$ cat src/rtl/alu_arbiter.sv
// Round-robin arbiter sharing one combinational MIPS ALU between two requesters.
// Winning operation is registered onto the ALU bus, the result is captured one
// cycle later and returned on a tagged valid/ready response channel.
module alu_arbiter #(
  parameter int unsigned OP_W   = 11,
  parameter int unsigned DATA_W = 32,
  parameter int unsigned CNT_W  = 16
) (
  input  logic              clk,
  input  logic              rst,
  // requester 0
  input  logic              req0_valid,
  output logic              req0_ready,
  input  logic [OP_W-1:0]   req0_op,
  input  logic [DATA_W-1:0] req0_in0,
  input  logic [DATA_W-1:0] req0_in1,
  // requester 1
  input  logic              req1_valid,
  output logic              req1_ready,
  input  logic [OP_W-1:0]   req1_op,
  input  logic [DATA_W-1:0] req1_in0,
  input  logic [DATA_W-1:0] req1_in1,
  // response channel
  output logic              resp_valid,
  input  logic              resp_ready,
  output logic              resp_id,
  output logic [DATA_W-1:0] resp_out,
  output logic              resp_overflow,
  output logic              resp_zero,
  output logic              resp_carryout,
  output logic              resp_illegal,
  // shared ALU
  output logic [OP_W-1:0]   alu_op,
  output logic [DATA_W-1:0] alu_in0,
  output logic [DATA_W-1:0] alu_in1,
  input  logic [DATA_W-1:0] alu_out,
  input  logic              alu_overflow,
  input  logic              alu_zero,
  input  logic              alu_carryout,
  // statistics
  output logic [CNT_W-1:0]  ops_done
);

  typedef enum logic [1:0] {StIdle, StExec, StResp} state_e;

  state_e              state_q, state_d;
  logic                last_q;
  logic                id_q;
  logic                illegal_q;
  logic [OP_W-1:0]     alu_op_q;
  logic [DATA_W-1:0]   alu_in0_q, alu_in1_q;
  logic                resp_id_q, resp_ovf_q, resp_zero_q, resp_cout_q, resp_ill_q;
  logic [DATA_W-1:0]   resp_out_q;
  logic [CNT_W-1:0]    ops_done_q;

  logic                grant0, grant1, accept, win_id, win_legal;
  logic [OP_W-1:0]     win_op;
  logic [DATA_W-1:0]   win_in0, win_in1;

  function automatic logic is_legal(input logic [OP_W-1:0] op);
    logic legal;
    case (op)
      OP_W'('h20), OP_W'('h21), OP_W'('h22), OP_W'('h23),
      OP_W'('h24), OP_W'('h25), OP_W'('h26), OP_W'('h27),
      OP_W'('h2A), OP_W'('h2B), OP_W'('h00), OP_W'('h02),
      OP_W'('h03), OP_W'('h04), OP_W'('h06), OP_W'('h07): legal = 1'b1;
      default:                                           legal = 1'b0;
    endcase
    return legal;
  endfunction

  // Round-robin grant: on a tie the requester that did not win last time goes.
  // Ready is masked during reset so all outputs read 0 while rst is held.
  always_comb begin
    grant0     = req0_valid && (!req1_valid || last_q);
    grant1     = req1_valid && (!req0_valid || !last_q);
    req0_ready = !rst && (state_q == StIdle) && grant0;
    req1_ready = !rst && (state_q == StIdle) && grant1;
    accept     = req0_ready || req1_ready;
    win_id     = req1_ready;
    win_op     = win_id ? req1_op  : req0_op;
    win_in0    = win_id ? req1_in0 : req0_in0;
    win_in1    = win_id ? req1_in1 : req0_in1;
    win_legal  = is_legal(win_op);
  end

  // Next-state logic: IDLE -> EXEC on accept, EXEC -> RESP always, RESP -> IDLE on take.
  always_comb begin
    state_d = state_q;
    unique case (state_q)
      StIdle:  if (accept) state_d = StExec;
      StExec:  state_d = StResp;
      StResp:  if (resp_ready) state_d = StIdle;
      default: state_d = StIdle;
    endcase
  end

  // State, arbitration pointer and per-operation tag.
  always_ff @(posedge clk or posedge rst) begin
    if (rst) begin
      state_q   <= StIdle;
      last_q    <= 1'b1;
      id_q      <= 1'b0;
      illegal_q <= 1'b0;
    end else begin
      state_q <= state_d;
      if (accept) begin
        last_q    <= win_id;
        id_q      <= win_id;
        illegal_q <= !win_legal;
      end
    end
  end

  // ALU input bus: loaded only for a legal accepted op, held otherwise.
  always_ff @(posedge clk or posedge rst) begin
    if (rst) begin
      alu_op_q  <= '0;
      alu_in0_q <= '0;
      alu_in1_q <= '0;
    end else if (accept && win_legal) begin
      alu_op_q  <= win_op;
      alu_in0_q <= win_in0;
      alu_in1_q <= win_in1;
    end
  end

  // Capture the settled ALU result at the end of EXEC; illegal ops return zeros.
  always_ff @(posedge clk or posedge rst) begin
    if (rst) begin
      resp_id_q   <= 1'b0;
      resp_out_q  <= '0;
      resp_ovf_q  <= 1'b0;
      resp_zero_q <= 1'b0;
      resp_cout_q <= 1'b0;
      resp_ill_q  <= 1'b0;
    end else if (state_q == StExec) begin
      resp_id_q   <= id_q;
      resp_ill_q  <= illegal_q;
      resp_out_q  <= illegal_q ? '0 : alu_out;
      resp_ovf_q  <= !illegal_q && alu_overflow;
      resp_zero_q <= !illegal_q && alu_zero;
      resp_cout_q <= !illegal_q && alu_carryout;
    end
  end

  // Completed-response counter, wraps naturally.
  always_ff @(posedge clk or posedge rst) begin
    if (rst) begin
      ops_done_q <= '0;
    end else if ((state_q == StResp) && resp_ready) begin
      ops_done_q <= ops_done_q + CNT_W'(1);
    end
  end

  // Output drive.
  always_comb begin
    resp_valid    = (state_q == StResp);
    resp_id       = resp_id_q;
    resp_out      = resp_out_q;
    resp_overflow = resp_ovf_q;
    resp_zero     = resp_zero_q;
    resp_carryout = resp_cout_q;
    resp_illegal  = resp_ill_q;
    alu_op        = alu_op_q;
    alu_in0       = alu_in0_q;
    alu_in1       = alu_in1_q;
    ops_done      = ops_done_q;
  end

endmodule

$ cat config.mk
export PLATFORM = asap7
export DESIGN_NAME = alu_arbiter
export DESIGN_NICKNAME = d
export VERILOG_FILES = /design/src/rtl/alu_arbiter.sv
export SDC_FILE = /design/constraint.sdc
export NUM_CORES = 1
export LEC_CHECK = 0
export BUFFER_PORTS_ARGS = -buffer_cell BUFx2_ASAP7_75t_R
export CAP_MARGIN = 20
export CORE_MARGIN = 0.5
export CORE_UTILIZATION = 54
export CORNER = TC
export CTS_CLUSTER_DIAMETER = 40
export DETAILED_ROUTE_END_ITERATION = 10
export HOLD_SLACK_MARGIN = 3.0
export PLACE_DENSITY_LB_ADDON = 0.15
export SLEW_MARGIN = 0
export SYNTH_ARGS = -nofsm -noshare
export SYNTH_HDL_FRONTEND = slang
export SYNTH_SLANG_ARGS = --single-unit
$ cat constraint.sdc
# times in ps, capacitances in fF
create_clock -name clk -period 870 [get_ports clk]
set_input_delay 87 -clock clk [delete_from_list [all_inputs] [get_ports clk]]
set_output_delay 87 -clock clk [all_outputs]
set_load 1 [all_outputs]
* Word-level counts from Yosys, hierarchy flattened
Memories as Yosys holds them, arrays and structs flattened.
Index checks and enable logic that the tools add are counted.
** Cells by class
- Eq/ne operators :: 4
- Reductions and logical operators :: 22
- Multiplexer cells :: 8
- $add $sub $neg :: 1
** Operators with widths (number)
- $mux 32 :: 3
- $add 16x1->16 const B :: 1
- $mux 11 :: 1
- $logic_and 1x1->1 :: 10
- $logic_not 1->1 :: 6
- $pmux 2 s3 :: 1
- $logic_not 5->1 :: 1
- $mux 2 :: 2
- $logic_or 1x1->1 :: 3
- $eq 2x1->1 const B :: 1
- $eq 2x2->1 const B :: 1
- $logic_not 2->1 :: 1
- $ne 2x1->1 const B :: 1
- $ne 2x2->1 const B :: 1
- $reduce_and 2->1 :: 1
- $mux 1 :: 1
** Word-level totals
- Memories :: 1
- Register bits after elaboration :: 133
- Word-level logic and storage cells :: 50
- ROM bits :: 64
** Memory list
- (name not given) :: words 64, bits a word 1, rd ports 1, clocked after memory_dff 0, write ports 0, RTL line 62 : case (op)

* Logic depth before layout (Yosys ltp)
Gate-level depths: netlist of run 1.
- Depth in word-level cells :: 8
- Depth in mapped cells :: 11

* Worst setup path after synthesis of run 1
Ideal clock, no wire load.
- Path kind :: input to register
- Start point :: in rst
- End point :: reg alu_in0_q[0], in the netlist alu_in0[0]
- Cell stages on the path :: 11
- Setup slack :: 376.1 ps
- Required time :: 851.2 ps
- Buffers on the path :: 5
- Library setup time :: 18.8 ps
- Arrival time :: 475.1 ps
- Cells stage by stage :: INVx3 -> AND3x1 -> BUFx3 -> AND3x4 -> BUFx6f -> AO32x1 -> BUFx3 -> BUFx6f -> BUFx3 -> AO21x1 -> OA21x2
** Between the ends
- Elaborated cells between the ends (all ways) :: 11
- Those cells by class :: 3 x mux; 7 x reduce/logical; 1 x memory
** RTL lines
- from (decl) :: RTL line 10 : input logic rst,
- $logic_not 1->1 (no source line)
- $logic_and 1x1->1 (2 in series) :: RTL line 77 : req0_ready = !rst && (state_q == StIdle) && grant0;
- named net req0_ready :: RTL line 13 : output logic req0_ready,
- $logic_or 1x1->1 :: RTL line 79 : accept = req0_ready || req1_ready;
- $logic_and 1x1->1 :: RTL line 121 : end else if (accept && win_legal) begin
- to (signal assigned) :: RTL line 123 : alu_in0_q <= win_in0;
- to (decl) :: RTL line 51 : logic [DATA_W-1:0] alu_in0_q, alu_in1_q;
The timed path passes the listed nets, and every way through them passes these cells.
A chain may end at the register's enable or synchronous reset.

* Worst setup path after layout of run 1
- Start point :: reg last_q
- End point :: reg alu_in0_q[18], in the netlist alu_in0[18]
** Between the ends
- Cells in the longest elaborated chain, start to end :: 8
- Elaborated cells between the ends (all ways) :: 14
- Those cells by class :: 3 x mux; 10 x reduce/logical; 1 x memory
** RTL lines
- from (decl) :: RTL line 47 : logic last_q;
- from (signal assigned) :: RTL line 108 : last_q <= win_id;
- $logic_not 1->1 :: RTL line 76 : grant1 = req1_valid && (!req0_valid || !last_q);
- $logic_or 1x1->1 :: RTL line 76
- $logic_and 1x1->1 :: RTL line 76
- $logic_and 1x1->1 :: RTL line 78 : req1_ready = !rst && (state_q == StIdle) && grant1;
- $mux 11 :: RTL line 81 : win_op = win_id ? req1_op : req0_op;
- $mem_v2 64x1 or $logic_not 5->1 (tied branches)
- $mux 1 :: RTL line 62
- $logic_and 1x1->1 :: RTL line 121
Several ways; a longest one is shown, not always the timed one.

==> out/results.tsv, run 1 <==
stage	metric	value	unit
power_and_ir_drop	LEAKAGE	105	nW
route	post-route ant nets	0	
sta	Final setup viols	0	
flow_run	Max Cap Viol	0	
layout	most common cell after layout, fill and taps aside	BUFx2	
hold_path	Hold WC Path Type	in -> async	
setup_path	Crit Path Max Fanout	76	
logic_synthesis	share of the synthesized area in the top cell type	50.2	%
clock_network	CTS H-Tree Depth	4	
floorplan	row count	50	
placement	placer congestion estimate	0.567	
clock_network	CTS buffer count	17	
route	DR WL/cell	1.82	µm
layout	FILL cells	1046	
logic_synthesis	Mapped Cells	747	
route	drt pass-1 iters	4	
run_status	outcome	finished, final reports clean	
logic_synthesis	asr flop ratio synth	100	%
setup_path	Crit Path Class	reg -> reg	
logic_synthesis	commonest register cell after synthesis	DFFASRHQNx1	
sta	period utilization	69.6	%
sta	worst relative slew slack	10.4	%
power_and_ir_drop	Seq pwr share	32.5	%
floorplan	Die Area	214	µm²
clock_network	post-cts sizing count	0	
setup_path	critical path launch point type	flip-flop	
layout	nets	1356	
layout	Layout area overhead	33.9	%
clock_network	Root Driver	BUFx4	
logic_synthesis	Warnings, synthesis	1	
setup_path	crit end category	flip-flop	
clock_network	clock sinks	133	
sta	Final Hold Fails	0	
clock_network	Hold Buf Count CTS	1	
logic_synthesis	top post-synthesis cells by area	DFFASRHQNx1, AO21x1, AND3x1, OA21x2, INVx1	
setup_path	Required @ worst endpoint	933	ps
floorplan	die height	14.6	µm
route	drt drc	0	
grt	GR Util All Layers	13.1	%
sta	Final Max Slew Viols	0	
floorplan	Ports	321	
sta	min Tclk post-route	606	ps
sta	Final WS setup	264	ps
sta	RSZ-0062 raised after global routing	no	
power_and_ir_drop	peak supply drop	2110	µV
logic_synthesis	post-synth top area cell	DFFASRHQNx1	
layout	area of the multi-input gates	39.1	µm²
layout	Antenna diodes	0	
power_and_ir_drop	P_int	350	µW
clock_network	CTS tree	built	
layout	commonest non-fill, non-tap cells in the layout	BUFx2, AO21x1, INVx1, DFFASRHQNx1, TIEHIx1	
power_and_ir_drop	Logic pwr share	34.9	%
grt	Overflow after GRT	0	
clock_network	Max clock buf depth	2	
placement	DP Worst Slack	254	ps
setup_path	Arr. time, crit path	669	ps
layout	layout cell share with drive strength beyond 1	39.9	%
route	DR vias	8320	
logic_synthesis	Synth cell types	27	
clock_network	setup repair bufs after CTS	0	
power_and_ir_drop	PwrDens	4100	nW/µm²
sta	f_max	1650	MHz
floorplan	Die X	14.6	µm
power_and_ir_drop	Sw Share	36.4	%
floorplan	core area	183	µm²
route	Vias/cell	6.51	
logic_synthesis	synthesized cell area	100	µm²
route	Initial DRC Count	241	
layout	Reg area	50.4	µm²
grt	global-route wire length before repair	3.61	mm
clock_network	Clk pin slew, worst setup/hold paths	16	ps
route	Post-Route WL	2.32	mm
logic_synthesis	Avg Inst Size Synth	0.134	µm²
grt	vias in the first global route	7894	
clock_network	worst skew pair latency	83	ps
power_and_ir_drop	clock share of power	32.6	%
logic_synthesis	Yosys reg bits	133	
floorplan	starting density of the core	54.9	%
sta	Worst Clk Skew	4.85	ps
logic_synthesis	sequential area share after synthesis	50.2	%
placement	DP Wirelength	1.66	mm
sta	Setup TNS	0	ps
sta	worst-margin pin slew	287	ps
grt	largest net degree at the start of global routing	133	
placement	IO Port Bufs	320	
power_and_ir_drop	switching pwr	201	µW
## cells in the mapped netlist, types with 4 or more instances
master,number
AND2x2,12
AND3x1,106
AO21x1,175
BUFx2,47
BUFx3,5
DFFASRHQNx1,133
INVx1,136
OA21x2,75
OAI21x1,7
OR2x2,6
OR3x1,6
OR5x1,4
XNOR2x2,11
## path summary, 6_finish.rpt
kind / start / end / slack (ps) / depth (start not counted)
worst max-delay path: last_q$_DFFE_PP1P_ / alu_in0[18]$_DFFE_PP0P_ / 264 / 6
worst min-delay path: rst / alu_op[4]$_DFFE_PP0P_ / 20 / 3
worst max register to register: last_q$_DFFE_PP1P_ / alu_in0[18]$_DFFE_PP0P_ / 264 / 6
worst min register to register: id_q$_DFFE_PP0P_ / id_q$_DFFE_PP0P_ / 58 / 1
max in group asynchronous: rst / last_q$_DFFE_PP1P_ / 705 / 4
min in group clk: alu_out[3] / resp_out[3]$_DFFE_PP0P_ / 36 / 3
## flip-flops by register name, indices dropped and copies added (netlist names)
register,count
alu_in0,32
alu_in1,32
resp_out,32
ops_done,16
alu_op,11
state_q,2
id_q,1
illegal_q,1
last_q,1
resp_carryout,1
resp_id,1
resp_illegal,1
resp_overflow,1
resp_zero,1
## stage by stage
step | util, % | area, µm² | instances | hold slack [ps] | total power, mW
after floorplan | - | 106 | 879 | 57.1 | 0.323
after global placement | 70.1 | 128 | 1246 | 58.9 | 0.373
after detailed placement | 70.1 | 128 | 1246 | 59.2 | 0.374
after CTS | 73.5 | 134 | 1279 | 17.4 | 0.553
after global routing | 73.5 | 134 | 1279 | 13.8 | 0.570
final | 73.5 | 134 | 1279 | 19.5 | 0.551
## cells by family (layout without fill, tap and decap cells)
| kind of cell | Yosys count | in the layout | share of synthesized area [%] |
|---|---|---|---|
| other | 1 | 133 | 0.0436 |
| XOR/XNOR | 12 | 12 | 1.93 |
| AO/OA/AOI/OAI | 261 | 261 | 24.2 |
| buffers and inverters | 197 | 497 | 10.8 |
| flip-flops | 133 | 133 | 50.2 |
| AND/OR/NAND/NOR | 143 | 143 | 12.9 |
## power by group through the flow
stage	logic, mW	registers, mW	clock network, mW
CTS	0.193	0.179	0.181
floorplan	0.143	0.179	0
global route	0.202	0.181	0.187
global placement	0.191	0.182	0
detailed placement	0.192	0.182	0
finish	0.192	0.179	0.180
## critical path, stage by stage (launching register included)
cell	delay [ps]
DFFASRHQNx1	73
OA21x2	102
NAND2x2	123
INVx3	19
AO32x2	45
NAND2x2	107
OA21x2	58
## metal layers
layer / global-route usage (%) / part of all wire [%] / vias up / wire (µm)
M1: - / - / 3152 / -
M2: 29.3 / 32 / 4294 / 740
M3: 24.9 / 46 / 687 / 1080
M4: 6.24 / 16 / 187 / 363
M5: 4.98 / 6.0 / 0 / 139
M6: 0 / 0 / 0 / 0
M7: 0 / 0 / - / 0
## final cells by class
class / instances / share of cell area, %
multi-input combinational: 416 / 29.1
clock inverter: 15 / 2.02
tie: 133 / 4.33
timing repair buffer: 326 / 17.8
sequential: 133 / 37.5
inverter: 139 / 4.59
tap: 100 / 2.17
clock buffer: 17 / 2.51
No activity file was read; power rests on OpenSTA's default activity.
==> run 2: changes to the inputs <==
Settings changed: ABC_AREA set to 1, CORE_UTILIZATION 54 to 52.
Clock period 870 ps to 640 ps, I/O delays scaled along.
==> run 2 against run 1 <==
  * Critical path depth rose by 4
  * First-iteration DRC count is 28% lower
  * Sequential power is 41% higher
  * Register-to-register slack worse by 190 ps
  * Fmax up 7.2%
  * Clock power increased by 32%
  * Critical endpoint is now alu_in1[26]$_DFFE_PP0P_
==> out/results.tsv, run 2 <==
stage	metric	value	unit	change
run_status	outcome	finished, final reports clean		unchanged
floorplan	Die Area	254	µm²	was 214 µm²
placement	area post-placement	144	µm²	was 128 µm²
power_and_ir_drop	clock share of power	29.8	%	was 32.6%
logic_synthesis	top-count cell post-synth	INVx1		was AO21x1
clock_network	post-cts sizing count	0		unchanged
power_and_ir_drop	switching pwr	305	µW	was 201 µW
placement	placer congestion estimate	0.546		was 0.567
route	DR vias	8947		was 8,320
route	drt drc	0		unchanged
power_and_ir_drop	peak supply drop	2140	µV	was 2110 µV
setup_path	critical path's top delay family	simple AND/OR/NAND/NOR gates		unchanged
grt	GRT Max-Usage Layer	M2		unchanged
grt	M3 usage in global routing	22.9	%	was 24.9%
floorplan	starting density of the core	52.6	%	was 54.9%
logic_synthesis	commonest register cell after synthesis	DFFASRHQNx1		unchanged
setup_path	critical path launch point type	flip-flop		unchanged
layout	most common cell after layout, fill and taps aside	BUFx2		unchanged
logic_synthesis	area share of and/or/nand/nor cells after synthesis	25.5	%	was 12.9%
grt	largest net degree at the start of global routing	71		was 133
setup_path	Arr. time, crit path	626	ps	was 669 ps
power_and_ir_drop	Seq pwr share	31.8	%	was 32.5%
sta	RSZ-0062 raised after global routing	no		unchanged
layout	final instance area	152	µm²	was 134 µm²
layout	final core utilization	68.8	%	was 73.5%
sta	worst relative slew slack	24.6	%	was 10.4%
logic_synthesis	adder-cell area share of the yosys netlist	0	%	unchanged
layout	nets	1473		was 1,356
route	Post-Route WL	2.48	mm	was 2.32 mm
layout	Antenna diodes	0		unchanged
clock_network	Clk pin slew, worst setup/hold paths	15	ps	was 16 ps
logic_synthesis	synthesized cell area	116	µm²	was 100 µm²
setup_path	r2r setup slk	75	ps	was 264 ps
sta	Setup TNS	0	ps	unchanged
grt	GR Util All Layers	11.9	%	was 13.1%
power_and_ir_drop	Logic pwr share	38.4	%	was 34.9%
setup_path	reg-to-reg critical path startpoint	state_q[1]$_DFFE_PP0P_		was last_q$_DFFE_PP1P_
power_and_ir_drop	P_int	491	µW	was 350 µW
clock_network	setup repair bufs after CTS	0		unchanged
sta	Final Max Slew Viols	0		unchanged
setup_path	R2R Path End	alu_in1[26]$_DFFE_PP0P_		was alu_in0[18]$_DFFE_PP0P_
sta	Final setup viols	0		unchanged
hold_path	Worst Hold Launch	alu_out[30]		
sta	period utilization	88.2	%	was 69.6%
logic_synthesis	XOR/XNOR share of the synthesized area	1.66	%	was 1.93%
flow_run	Max Cap Viol	0		unchanged
clock_network	clock sinks	133		unchanged
logic_synthesis	Warnings, synthesis	1		unchanged
layout	layout cell share with drive strength beyond 1	33.1	%	was 39.9%
setup_path	crit-path max cell delay	90	ps	was 123 ps
logic_synthesis	post-synth top area cell	DFFASRHQNx1		unchanged
logic_synthesis	area fraction in compound gates after synthesis	18.8	%	was 24.2%
clock_network	CTS H-Tree Depth	4		unchanged
logic_synthesis	Yosys reg bits	133		unchanged
sta	Worst Clk Skew	5.35	ps	was 4.85 ps
logic_synthesis	share of the synthesized area in the top cell type	43.5	%	was 50.2%
clock_network	Max clock buf depth	2		unchanged
setup_path	Critical-path top delay cell	NAND2x1		was NAND2x2
setup_path	worst path bufs/invs	1		unchanged
grt	M4 Use GR	4.83	%	was 6.24%
setup_path	Reg2Reg Depth	10		was 6
sta	min Tclk post-route	565	ps	was 606 ps
logic_synthesis	asr flop ratio synth	100	%	unchanged
floorplan	Die X	15.9	µm	was 14.6 µm
clock_network	Hold Buf Count CTS	35		was 1
route	post-route ant nets	0		unchanged
placement	DP Wirelength	1.80	mm	was 1.66 mm
grt	M2 Resource Use GR	27.4	%	was 29.3%
layout	Layout area overhead	30.8	%	was 33.9%
setup_path	Required @ worst endpoint	701	ps	was 933 ps
logic_synthesis	Avg Inst Size Synth	0.141	µm²	was 0.134 µm²
grt	Overflow after GRT	0		unchanged
placement	IO Port Bufs	320		unchanged
clock_network	CTS buffer count	17		unchanged
hold_path	Hold WC Path Type	in -> reg		was in -> async
logic_synthesis	top post-synthesis cells by count	INVx1, DFFASRHQNx1, AOI21x1, NOR2x1, NOR3x1		was AO21x1, INVx1, DFFASRHQNx1, AND3x1, OA21x2
clock_network	Root Driver	BUFx4		unchanged
route	Initial DRC Count	174		was 241
grt	vias in the first global route	8337		was 7,894
logic_synthesis	top post-synthesis cells by area	DFFASRHQNx1, NOR3x1, AOI21x1, INVx1, NOR2x1		was DFFASRHQNx1, AO21x1, AND3x1, OA21x2, INVx1
setup_path	Crit Path Max Fanout	70		was 76
sta	Final Hold Fails	0		unchanged
logic_synthesis	Mapped Cells	825		was 747
power_and_ir_drop	PwrDens	5250	nW/µm²	was 4100 nW/µm²
power_and_ir_drop	LEAKAGE	108	nW	was 105 nW
setup_path	Worst path most repeated cell	NAND2x1		
hold_path	hold endpoint	resp_out[30]$_DFFE_PP0P_		
setup_path	Cell Chain, Critical Path	NAND2x1 -> NOR2x2 -> NAND2x1 -> NAND2x1 -> OAI21x1 -> OAI21x1 -> NAND2x1 -> BUFx6f -> NOR3x1 -> NOR2x2		was OA21x2 -> NAND2x2 -> INVx3 -> AO32x2 -> NAND2x2 -> OA21x2
floorplan	Ports	321		unchanged
route	drt pass-1 iters	4		unchanged
floorplan	die height	15.9	µm	was 14.6 µm
route	DR WL/cell	1.77	µm	was 1.82 µm
clock_network	worst skew pair latency	83	ps	about the same
hold_path	hold path depth	3		
floorplan	row count	55		was 50
power_and_ir_drop	Sw Share	38.3	%	was 36.4%
setup_path	crit end category	flip-flop		unchanged
layout	FILL cells	1190		was 1,046
layout	commonest non-fill, non-tap cells in the layout	BUFx2, INVx1, DFFASRHQNx1, TIEHIx1, AOI21x1		was BUFx2, AO21x1, INVx1, DFFASRHQNx1, TIEHIx1
grt	global-route wire length before repair	3.87	mm	was 3.61 mm
logic_synthesis	sequential area share after synthesis	43.5	%	was 50.2%
route	Vias/cell	6.37		was 6.51
logic_synthesis	main combinational cell family by area after synthesis	simple AND/OR/NAND/NOR gates		was compound AO/OA/AOI/OAI gates
floorplan	core area	221	µm²	was 183 µm²
sta	worst-margin pin slew	241	ps	was 287 ps
setup_path	Crit Path Class	reg -> reg		unchanged
power_and_ir_drop	Design Power	796	µW	was 551 µW
clock_network	CTS tree	built		unchanged
logic_synthesis	Synth cell types	25		was 27
sta	f_max	1770	MHz	was 1650 MHz
## run 2: cell count changes after synthesis, moves of 15 or more
cell / change
NOR2x1: +77
NAND2x1: +15
AO21x1: -106
NOR3x1: +74
OA21x2: -74
AND3x1: -36
AOI21x1: +76
AO22x1: +35
INVx1: +20
## run 2: cells by family (layout without fill, tap and decap cells)
| kind of cell | after synthesis | after routing |
|---|---|---|
| flops | 133 | 133 |
| compound gates | 200 | 200 |
| other cells | 1 | 133 |
| simple gates | 261 | 261 |
| xor+xnor | 12 | 12 |
| buf+inv | 218 | 555 |
## run 2: stage by stage
| step | cells | hold WS [ps] | setup slack [ps] |
|---|---|---|---|
| floorplan | 957 | 56.0 | 77.4 |
| global placement | 1337 | 58.3 | 103 |
| detailed placement | 1337 | 58.6 | 92.8 |
| CTS | 1402 | 6.68 | 96.4 |
| global route | 1404 | 12.3 | 62.6 |
| finish | 1404 | 18.4 | 75.4 |
## run 2: tightest hold or removal path: cells and delay by family
family | cells | cell delay (ps)
compound gates | 1 | 18
buf+inv | 2 | 32
## run 2: how the worst max path moves through the flow
stage | startpoint | endpoint | cells past startpoint
final | state_q[1]$_DFFE_PP0P_ | alu_in1[26]$_DFFE_PP0P_ | 10
after global routing | state_q[1]$_DFFE_PP0P_ | alu_in1[26]$_DFFE_PP0P_ | 10
after CTS | state_q[1]$_DFFE_PP0P_ | illegal_q$_DFFE_PP0P_ | 10
after detailed placement | state_q[1]$_DFFE_PP0P_ | illegal_q$_DFFE_PP0P_ | 10
after global placement | state_q[1]$_DFFE_PP0P_ | illegal_q$_DFFE_PP0P_ | 10
after floorplan | rst | alu_in1[26]$_DFFE_PP0P_ | 12
## run 2: per-layer routing
layer / part of all wire [%] / wire length (µm)
M3: 47 / 1180
M6: 0 / 0
M5: 5.1 / 126
M7: 0 / 0
M2: 34 / 845
M4: 13 / 334
## run 2: layout make-up
class | count | area [µm²] | area share, %
Clock buffer | 20 | 3.95 | 2.60
Multi-Input combinational cell | 473 | 53.3 | 35.2
Tap cell | 110 | 3.21 | 2.11
Inverter | 159 | 7.09 | 4.67
Tie cell | 133 | 5.82 | 3.83
Timing Repair Buffer | 366 | 27.0 | 17.8
Clock inverter | 10 | 0.889 | 0.586
Sequential cell | 133 | 50.4 | 33.2
## run 2: power by group through the flow
stage               sequential [mW]  clock, mW  combinational (mW)
global placement              0.256          0               0.302
floorplan                     0.254          0               0.229
finish                        0.253      0.237               0.306
CTS                           0.253      0.239               0.308
global route                  0.255      0.247               0.323
detailed placement            0.257          0               0.303
